--- config.mk ---
export PLATFORM = asap7
export DESIGN_NAME = cen_gen_multi
export DESIGN_NICKNAME = d
export VERILOG_FILES = /design/src/rtl/cen_gen_pkg.sv /design/src/rtl/cen_accum_ch.sv /design/src/rtl/cen_gen_multi.sv
export SDC_FILE = /design/constraint.sdc
export NUM_CORES = 2
export LEC_CHECK = 0
export ABC_AREA = 1
export BUFFER_PORTS_ARGS = -buffer_cell BUFx2_ASAP7_75t_R
export CAP_MARGIN = 5
export CORE_ASPECT_RATIO = 1.75
export CORE_MARGIN = 2
export CORE_UTILIZATION = 53
export CORNER = WC
export DETAILED_ROUTE_END_ITERATION = 8
export PLACE_DENSITY_LB_ADDON = 0.15
export SLEW_MARGIN = 20
export SYNTH_ARGS = -nofsm -noshare
export SYNTH_HDL_FRONTEND = slang
export SYNTH_SLANG_ARGS = --single-unit
export TNS_END_PERCENT = 10
--- constraint.sdc ---
# times in ps, capacitances in fF
create_clock -name clk -period 1160 [get_ports clk]
set_input_delay 0 -clock clk [delete_from_list [all_inputs] [get_ports clk]]
set_output_delay 0 -clock clk [all_outputs]
set_load 1 [all_outputs]
--- src/rtl/cen_gen_pkg.sv ---
// Shared definitions for the multi-channel clock-enable generator:
// sequencer state encoding, standard-rate increments and width helpers.
package cen_gen_pkg;

    typedef enum logic [1:0] {
        ST_IDLE   = 2'd0,
        ST_SETTLE = 2'd1,
        ST_LOAD   = 2'd2,
        ST_RUN    = 2'd3
    } cg_state_e;

    // Increments for a 93.068170 MHz system clock with a 32-bit accumulator
    localparam int unsigned STD_ACC_W  = 32;
    localparam logic [31:0] INC_14M318 = 32'd660764199;
    localparam logic [31:0] INC_7M159  = 32'd330382100;

    // Width needed to index n items, never narrower than one bit
    function automatic int unsigned cg_clog2_min1(input int unsigned n);
        return (n > 1) ? $clog2(n) : 1;
    endfunction

endpackage

--- src/rtl/cen_accum_ch.sv ---
// Single phase-accumulator channel: active increment, accumulator and the
// registered enable pulse plus its divide-by-two pseudo-clock.
module cen_accum_ch
    import cen_gen_pkg::*;
#(
    parameter int unsigned ACC_W = 32
) (
    input  logic             clk,
    input  logic             reset_n,
    input  logic             load,
    input  logic             run,
    input  logic             pause,
    input  logic             clr,
    input  logic [ACC_W-1:0] shadow_inc,
    input  logic [ACC_W-1:0] shadow_phase,
    output logic             cen,
    output logic             tog
);

    logic [ACC_W-1:0] acc_q, acc_d;
    logic [ACC_W-1:0] inc_q, inc_d;
    logic             cen_q, cen_d;
    logic             tog_q, tog_d;
    logic [ACC_W:0]   sum_c;

    // Carry out of the modulo add is the enable; residue stays in acc
    always_comb begin
        acc_d = acc_q;
        inc_d = inc_q;
        cen_d = 1'b0;
        tog_d = tog_q;
        sum_c = {1'b0, acc_q} + {1'b0, inc_q};
        if (load) begin
            inc_d = shadow_inc;
            acc_d = shadow_phase;
        end else if (run && !pause) begin
            acc_d = sum_c[ACC_W-1:0];
            cen_d = sum_c[ACC_W];
            tog_d = tog_q ^ sum_c[ACC_W];
        end
        if (clr) begin
            tog_d = 1'b0;
        end
    end

    always_ff @(posedge clk) begin
        if (!reset_n) begin
            acc_q <= '0;
            inc_q <= '0;
            cen_q <= 1'b0;
            tog_q <= 1'b0;
        end else begin
            acc_q <= acc_d;
            inc_q <= inc_d;
            cen_q <= cen_d;
            tog_q <= tog_d;
        end
    end

    assign cen = cen_q;
    assign tog = tog_q;

endmodule

--- src/rtl/cen_gen_multi.sv ---
// Multi-channel clock-enable generator: lock sequencer, shadow config file
// and NUM_CH phase-accumulator channels started coherently from one clock.
module cen_gen_multi
    import cen_gen_pkg::*;
#(
    parameter  int unsigned NUM_CH     = 5,
    parameter  int unsigned ACC_W      = 32,
    parameter  int unsigned LOCK_DELAY = 1024,
    localparam int unsigned CH_W       = cg_clog2_min1(NUM_CH)
) (
    input  logic              clk,
    input  logic              reset_n,
    input  logic              pll_locked,
    input  logic              cfg_we,
    input  logic [CH_W-1:0]   cfg_ch,
    input  logic [ACC_W-1:0]  cfg_inc,
    input  logic [ACC_W-1:0]  cfg_phase,
    input  logic              resync,
    input  logic [NUM_CH-1:0] pause,
    output logic [NUM_CH-1:0] cen,
    output logic [NUM_CH-1:0] tog,
    output logic              ready
);

    localparam int unsigned CNT_W = cg_clog2_min1(LOCK_DELAY);

    cg_state_e        state_q, state_d;
    logic [CNT_W-1:0] cnt_q, cnt_d;
    logic             ready_q, ready_d;

    logic [ACC_W-1:0] sh_inc_q   [NUM_CH];
    logic [ACC_W-1:0] sh_inc_d   [NUM_CH];
    logic [ACC_W-1:0] sh_phase_q [NUM_CH];
    logic [ACC_W-1:0] sh_phase_d [NUM_CH];

    logic             hold_v_q, hold_v_d;
    logic [CH_W-1:0]  hold_ch_q, hold_ch_d;
    logic [ACC_W-1:0] hold_inc_q, hold_inc_d;
    logic [ACC_W-1:0] hold_phase_q, hold_phase_d;

    logic             load_c;
    logic             run_c;
    logic             clr_c;
    logic             resync_acc_c;
    logic             cfg_hit_c;
    logic [ACC_W-1:0] old_inc_c;
    logic [ACC_W-1:0] old_phase_c;

    // Lock sequencer: IDLE -> SETTLE (LOCK_DELAY cycles) -> LOAD -> RUN
    always_comb begin
        state_d = state_q;
        cnt_d   = cnt_q;
        case (state_q)
            ST_IDLE: begin
                cnt_d = '0;
                if (pll_locked) begin
                    state_d = ST_SETTLE;
                end
            end
            ST_SETTLE: begin
                if (!pll_locked) begin
                    state_d = ST_IDLE;
                    cnt_d   = '0;
                end else if (cnt_q == CNT_W'(LOCK_DELAY - 1)) begin
                    state_d = ST_LOAD;
                    cnt_d   = '0;
                end else begin
                    cnt_d = cnt_q + CNT_W'(1);
                end
            end
            ST_LOAD: begin
                state_d = ST_RUN;
            end
            ST_RUN: begin
                if (!pll_locked) begin
                    state_d = ST_IDLE;
                end else if (resync) begin
                    state_d = ST_LOAD;
                end
            end
            default: begin
                state_d = ST_IDLE;
                cnt_d   = '0;
            end
        endcase
        ready_d = (state_d == ST_RUN);
    end

    // Lock loss in RUN wins over accumulation so the exit cycle is already quiet
    always_comb begin
        load_c       = (state_q == ST_LOAD);
        run_c        = (state_q == ST_RUN) && pll_locked;
        clr_c        = (state_q != ST_IDLE) && (state_d == ST_IDLE);
        resync_acc_c = (state_q == ST_RUN) && pll_locked && resync;
        cfg_hit_c    = cfg_we && (32'(cfg_ch) < NUM_CH);
    end

    // Shadow register file plus the value a write is about to replace
    always_comb begin
        old_inc_c   = '0;
        old_phase_c = '0;
        for (int i = 0; i < int'(NUM_CH); i++) begin
            sh_inc_d[i]   = sh_inc_q[i];
            sh_phase_d[i] = sh_phase_q[i];
            if (cfg_ch == CH_W'(i)) begin
                old_inc_c   = sh_inc_q[i];
                old_phase_c = sh_phase_q[i];
                if (cfg_hit_c) begin
                    sh_inc_d[i]   = cfg_inc;
                    sh_phase_d[i] = cfg_phase;
                end
            end
        end
    end

    // A write landing with an accepted resync must not reach the LOAD it triggers
    always_comb begin
        hold_v_d     = resync_acc_c && cfg_hit_c;
        hold_ch_d    = cfg_ch;
        hold_inc_d   = old_inc_c;
        hold_phase_d = old_phase_c;
    end

    always_ff @(posedge clk) begin
        if (!reset_n) begin
            state_q      <= ST_IDLE;
            cnt_q        <= '0;
            ready_q      <= 1'b0;
            hold_v_q     <= 1'b0;
            hold_ch_q    <= '0;
            hold_inc_q   <= '0;
            hold_phase_q <= '0;
            for (int i = 0; i < int'(NUM_CH); i++) begin
                sh_inc_q[i]   <= '0;
                sh_phase_q[i] <= '0;
            end
        end else begin
            state_q      <= state_d;
            cnt_q        <= cnt_d;
            ready_q      <= ready_d;
            hold_v_q     <= hold_v_d;
            hold_ch_q    <= hold_ch_d;
            hold_inc_q   <= hold_inc_d;
            hold_phase_q <= hold_phase_d;
            for (int i = 0; i < int'(NUM_CH); i++) begin
                sh_inc_q[i]   <= sh_inc_d[i];
                sh_phase_q[i] <= sh_phase_d[i];
            end
        end
    end

    assign ready = ready_q;

    for (genvar g = 0; g < int'(NUM_CH); g++) begin : g_ch
        logic             use_hold_c;
        logic [ACC_W-1:0] ld_inc_c;
        logic [ACC_W-1:0] ld_phase_c;

        assign use_hold_c = hold_v_q && (hold_ch_q == CH_W'(g));
        assign ld_inc_c   = use_hold_c ? hold_inc_q   : sh_inc_q[g];
        assign ld_phase_c = use_hold_c ? hold_phase_q : sh_phase_q[g];

        cen_accum_ch #(
            .ACC_W (ACC_W)
        ) u_ch (
            .clk          (clk),
            .reset_n      (reset_n),
            .load         (load_c),
            .run          (run_c),
            .pause        (pause[g]),
            .clr          (clr_c),
            .shadow_inc   (ld_inc_c),
            .shadow_phase (ld_phase_c),
            .cen          (cen[g]),
            .tog          (tog[g])
        );
    end

endmodule

### Yosys cells after proc, flatten, opt, wreduce, memory -nomap -nowiden

Memory sizes are Yosys's and may differ from the RTL's.
Index checks and enable logic that the tools add are counted.

| storage, ports and cells | value |
|---|---|
| register bits after elaboration | 411 |
| memory bits (writable) | 320 |
| input bits | 77 |
| output and inout bits | 11 |
| logic and storage cells | 184 |
| memories | 2 |

Memories:

| memory | depth | width | rd ports | clocked after Yosys merged registers in | wr ports | line | text |
|---|---|---|---|---|---|---|---|
| sh_inc_q | 5 | 32 | 5 | 0 | 5 | cen_gen_multi.sv:31 | `logic [ACC_W-1:0] sh_inc_q [NUM_CH];` |
| sh_phase_q | 5 | 32 | 5 | 0 | 5 | cen_gen_multi.sv:33 | `logic [ACC_W-1:0] sh_phase_q [NUM_CH];` |

| cells by class | value |
|---|---|
| add/sub/neg operators | 6 |
| $lt $le $gt $ge | 1 |
| equality and inequality tests | 13 |
| mux-type cells | 71 |
| bitwise gates (word level) | 22 |
| reduce and logical (&&, ||, !) cells | 42 |

Operators with widths:

| cell | number |
|---|---|
| 32-bit two-way mux | 60 |
| 32-bit by 32-bit adder with 33-bit output | 5 |
| 10-bit two-way mux | 2 |
| 10-bit case mux with 2 select lines | 1 |
| 1-bit logical AND | 15 |
| 3-bit OR reduction | 5 |
| 2-bit nonzero test | 7 |
| 3-bit by 2-bit == test with 1-bit output, second input constant | 4 |
| 10-bit by 1-bit adder with 10-bit output, second input constant | 1 |
| 10-bit == test, second input constant | 1 |
| 2-bit two-way mux | 5 |
| 1-bit bitwise OR | 10 |
| 2-bit AND reduction | 5 |
| 2-bit case mux with 4 select lines | 1 |
| 1-bit inverter | 7 |
| 2-bit == test, second input constant | 3 |
| 3-bit by 1-bit == test with 1-bit output, second input constant | 2 |
| 3-bit == test, second input constant | 2 |
| 3-bit logical NOT | 2 |
| 1-bit logical NOT | 5 |
| 1-bit XOR | 5 |
| 2-bit logical NOT | 2 |
| 3-bit < comparator, second input constant | 1 |
| 2-bit by 1-bit == test with 1-bit output, second input constant | 1 |
| other kinds (2) | 3 |

### Depth between registers and ports, before layout

| depth | value |
|---|---|
| word-level depth | 7 |
| gate-level depth with buffers | 12 |
| gate-level depth less buffers | 12 |

### Cells and area by module

From an unflattened synthesis, not the netlist that was laid out.

| second synthesis, totals | value |
|---|---|
| cell total of the unflattened synthesis | 6,876 |
| area, all modules | 813.506 µm² |

By module, submodules not included:

| module | times used | cells an instance | area an instance (µm²) | seq. area each (µm²) |
|---|---|---|---|---|
| cen_accum_ch | 5 | 801 | 93.050 | 19.246 |
| cen_gen_multi | 1 | 2,871 | 348.258 | 116.932 |

### Worst setup path before layout

Ideal clock, no wire load.

| path | value |
|---|---|
| kind | reg-to-reg |
| start point | reg g_ch[2].u_ch.acc_q[1] |
| end point | reg g_ch[2].u_ch.tog_q |
| setup time | 29.9 ps |
| arrival | 454.9 ps |
| data required time | 1,130.1 ps |
| path slack | 675.2 ps |
| stages on the path, launching flop included | 13 |
| path buffers | 0 |
| clock period less this slack | 484.8 ps |
| path through | DFFHQNx1 -> INVx1 -> FAx1 -> INVx1 -> NAND2x1 -> AOI21x1 -> NAND2x1 -> AOI21x1 -> NOR2x1 -> OAI21x1 -> NAND2x2 -> NAND2x1 -> AOI21x1 |

| on the way | value |
|---|---|
| cells in the longest elaborated chain, start to end | 2 |

RTL lines:

| element | line | text |
|---|---|---|
| from (decl) | cen_accum_ch.sv:20 | `logic [ACC_W-1:0] acc_q, acc_d;` |
| from (signal assigned) | cen_accum_ch.sv:48 | `acc_q <= '0;` |
| from (signal assigned) | cen_accum_ch.sv:53 | `acc_q <= acc_d;` |
| 32-bit by 32-bit adder with 33-bit output | cen_accum_ch.sv:32 | `sum_c = {1'b0, acc_q} + {1'b0, inc_q};` |
| 1-bit XOR | cen_accum_ch.sv:39 | `tog_d = tog_q ^ sum_c[ACC_W];` |
| to (signal assigned) | cen_accum_ch.sv:56 | `tog_q <= tog_d;` |
| to (decl) | cen_accum_ch.sv:23 | `logic tog_q, tog_d;` |

Every way passes these cells.
A chain may end at the register's enable or synchronous reset.

### Worst setup path after layout

| path | value |
|---|---|
| start point | reg state_q[1] |
| end point | reg g_ch[3].u_ch.acc_q[8] |

| on the way | value |
|---|---|
| cells in the longest elaborated chain, start to end | 4 |
| elaborated cells on any way between the ends | 6 |
| those cells by class | 2 x eq/ne; 1 x mux; 3 x reduce/logical |

RTL lines:

| element | line | text |
|---|---|---|
| from (decl) | cen_gen_multi.sv:27 | `cg_state_e state_q, state_d;` |
| from (signal assigned) | cen_gen_multi.sv:138 | `state_q <= state_d;` |
| 2-bit == test | cen_gen_multi.sv:92 | `run_c = (state_q == ST_RUN) && pll_locked;` |
| 1-bit logical AND | cen_gen_multi.sv:92 |  |
| 1-bit logical AND | cen_accum_ch.sv:36 | `end else if (run && !pause) begin` |
| 2-bit nonzero test (no source line) | - |  |
| to (signal assigned) | cen_accum_ch.sv:48 |  |
| to (signal assigned) | cen_accum_ch.sv:53 |  |
| to (decl) | cen_accum_ch.sv:20 |  |

Parallel ways exist; a longest one is shown, timed or not.

==> impl_metrics.py <==
metrics = {
    "routing": {
        "m3WireLength_mm": 14.01,
        "drt_iter0_drc": 1149,
        "drt_wl_total_mm": 26.34,
        "wire_per_inst_um": 3.720,
        "wl_m2_mm": 7.675,
        "viasPerCell": 8.449,
        "wl_m4_mm": 2.554,
        "routed-via-count": 59820,
        "drc": 0,
        "ant_nets": 0,
        "firstDrtPassIters": 4,
    },
    "cts": {
        "clk_pin_slew_ps": 26,
        "cts_buffers": 40,
        "clk_latency_ps": 126,
        "clockRootBuffer": "BUFx16f",
        "cts_max_level": 2,
        "clock_sinks": 731,
        "cts_tree": "built",
        "clk_path_buf_depth": 3,
    },
    "grt": {
        "grt_max_degree": 110,
        "grt_pass1_vias": 52480,
        "grt_overflow": 0,
        "grt_pass1_wl_mm": 36.10,
        "grt_usage_pct": 16.51,
    },
    "setup_path": {
        "cpMaxStageDelayCell": "INVx2",
        "crit_chain": "NOR2x1 -> BUFx5 -> NOR2x1 -> BUFx2 -> INVx2 -> OA21x2 -> AOI221x1",
        "worstSetupPathType": "flip-flop to flip-flop",
        "path_buf_inv": 3,
        "crit_top_cell": "NOR2x1",
        "worstSetupStartpointType": "flip-flop",
        "crit_arrival_ps": 865,
        "worstPathRequired_ps": 1249,
        "crit_family": "buffers and inverters",
        "cpPeakStageDelay_ps": 138,
        "path_max_fanout": 45,
        "endpoint_kind": "flip-flop",
    },
    "floorplan": {
        "die_w_um": 33.31,
        "die_area_mm2": 0.001842,
        "fp.dieH_um": 55.29,
        "core_area_mm2": 0.001491,
        "num_rows": 189,
        "num_io_pins": 88,
        "start_util_pct": 53.45,
    },
    "timing": {
        "fin_crit_sh_pct": 66.88,
        "worstMarginPinSlew_ps": 274.3,
        "tns_ps": 0,
        "clock_skew_ps": 15.68,
        "period_needed_ps": 775.8,
        "max_freq_ghz": 1.289,
        "drv_slew": 0,
        "rsz0062_at_grt": "false",
        "finalSetupViolCount": 0,
        "finalHoldViolCount": 0,
        "slew_headroom_pct": 14.29,
    },
    "finish": {
        "finalNetCount": 6657,
        "antenna_cells": 0,
        "syn_to_final_growth_pct": 2.946,
        "layout.cells.non_filler": 7080,
        "drive_gt1_share_pct": 27.97,
    },
    "synthesis": {
        "syn_inst": 6778,
        "synth.net_count": 6860,
        "yosys_register_bits": 731,
        "synth_area_per_cell_um2": 0.1176,
        "yosysSeqAreaShare_pct": 26.75,
        "yosysWarnings": 3,
        "netlist_top_cells_area": "DFFHQNx1, NAND2x1, AOI21x1",
        "yosysTopAreaCellShare_pct": 26.75,
        "synth_ff_type": "DFFHQNx1",
        "async_flop_share_pct": 0,
        "synth_cell_type_count": 40,
        "syn_area_um2": 796.9,
        "synth_top_cell_by_area": "DFFHQNx1",
    },
    "pwr": {
        "p_leak_nw": 11330,
        "pwr_density_cell_mw_per_mm2": 1519,
        "ir_worst_vdd_mv": 1.712,
    },
    "placement": {
        "gp_congestion": 0.6822,
        "hpwl_mm": 20.33,
        "numPortBuffers": 87,
        "placedCellCount": 6699,
    },
    "worst_hold_path": {
        "hold_path_class": "input port to flip-flop",
    },
    "flow_run": {
        "max_cap_viol_count": 0,
    },
    "run_status": {
        "outcome": "finished, final reports clean",
    },
}
[cells in the mapped netlist, types with 16 or more instances]
library cell / n
DFFHQNx1: 731
AND2x2: 213
INVx1: 760
BUFx3: 72
NOR2x1: 569
AO22x1: 45
BUFx2: 632
XOR2x2: 133
XNOR2x2: 137
OA211x2: 346
AOI221x1: 83
OAI21x1: 460
AO21x1: 443
OA21x2: 407
NAND2x2: 16
AO221x1: 51
NAND2x1: 858
NOR3x1: 50
AOI21x1: 555
AOI211x1: 87
OAI22x1: 22
[cells in the final DEF (no fill, tap or decap), types with 50 or more instances in the layout]
cell type	Yosys	final
XNOR2x2	137	137
AOI221x1	83	83
AND2x2	213	213
BUFx2	632	403
AO21x1	443	443
OA21x2	407	407
XOR2x2	133	133
DFFHQNx1	731	729
AO221x1	51	51
NOR2x1	569	569
NOR3x1	50	50
AOI211x1	87	87
OAI21x1	460	460
NAND2x1	858	858
INVx1	760	752
AOI21x1	555	555
OA211x2	346	346
[cells by family after synthesis]
| group | Yosys count | synth area share [%] |
|---|---|---|
| flops | 731 | 26.75 |
| simple gates | 1766 | 20.16 |
| xor+xnor | 272 | 5.478 |
| buf+inv | 1476 | 10.86 |
| fa+ha+maj | 11 | 0.2269 |
| compound gates | 2522 | 36.52 |
[flip-flops by register name, indices dropped and copies added, names as in the netlist]
name	count
cnt_q	10
g_ch.u_ch.acc_q	160
g_ch.u_ch.cen	5
g_ch.u_ch.inc_q	160
g_ch.u_ch.tog	5
hold_ch_q	3
hold_inc_q	32
hold_phase_q	32
hold_v_q	1
ready	1
sh_inc_q	160
sh_phase_q	160
state_q	2
[per-stage QoR]
step	power, mW	hold WS [ps]	area (µm²)	setup slack, ps	utilization, %
3_5_place_dp	0.7118	51.53	771.4	429.6	51.75
5_1_grt	1.260	5.931	820.3	378.9	55.03
2_1_floorplan	0.7009	10.95	796.9	675.2	-
4_1_cts	1.238	1.082	815.0	409.7	54.67
3_3_place_gp	0.7115	52.13	770.8	429.4	51.70
6_report	1.246	16.53	820.3	384.2	55.03
[final cells by class]
| class | count | area [µm²] |
|---|---|---|
| fill | 8181 | 670.5 |
| multi-input combinational | 4571 | 497.1 |
| sequential | 731 | 213.2 |
| timing repair buffer | 462 | 39.66 |
| inverter | 769 | 34.02 |
| clock buffer | 60 | 20.37 |
| tap | 473 | 13.79 |
| clock inverter | 14 | 2.158 |
[layer usage]
metal	track usage [%]	vias up	share of wire [%]
M7	0.3354	-	0.24
M6	0.1101	6	0.080
M2	30.26	33540	29
M3	37.29	3836	53
M5	7.877	10	7.6
M4	3.957	536	9.7
M1	-	21890	-
[worst min-delay path, delay by kind of cell]
kind | cells | cell delay, ps
buffers and inverters | 4 | 112
AOI/OAI and AO/OA | 1 | 50
[worst paths after layout]
| kind | startpoint | to | slack (ps) | depth (start not counted) |
|---|---|---|---|---|
| max reg2reg | state_q[1]$_SDFF_PN0_ | g_ch[3].u_ch.acc_q[8]$_SDFFE_PN0P_ | 384 | 7 |
| max | state_q[1]$_SDFF_PN0_ | g_ch[3].u_ch.acc_q[8]$_SDFFE_PN0P_ | 384 | 7 |
| min | cfg_phase[4] | sh_phase_q[0][132]$_SDFFE_PN0P_ | 17 | 5 |
| min reg2reg | g_ch[3].u_ch.inc_q[31]$_SDFFE_PN0P_ | g_ch[3].u_ch.inc_q[31]$_SDFFE_PN0P_ | 104 | 1 |
[power by group]
part / total (mW) / switching, mW / internal [mW]
Combinational: 0.0896 / 0.0451 / 0.0356
Sequential: 0.618 / 0.0138 / 0.603
Clock: 0.538 / 0.225 / 0.313
Total: 1.25 / 0.284 / 0.951
[timing repair]
| action | 4_1_cts | 5_1_grt |
|---|---|---|
| endpoints found under the hold margin | 354 | 0 |
| setup buffers | 0 | 0 |
| resized for setup | 0 | 0 |
| hold buffers | 288 | 0 |
Note: power is estimated with default switching activity, not from simulation.
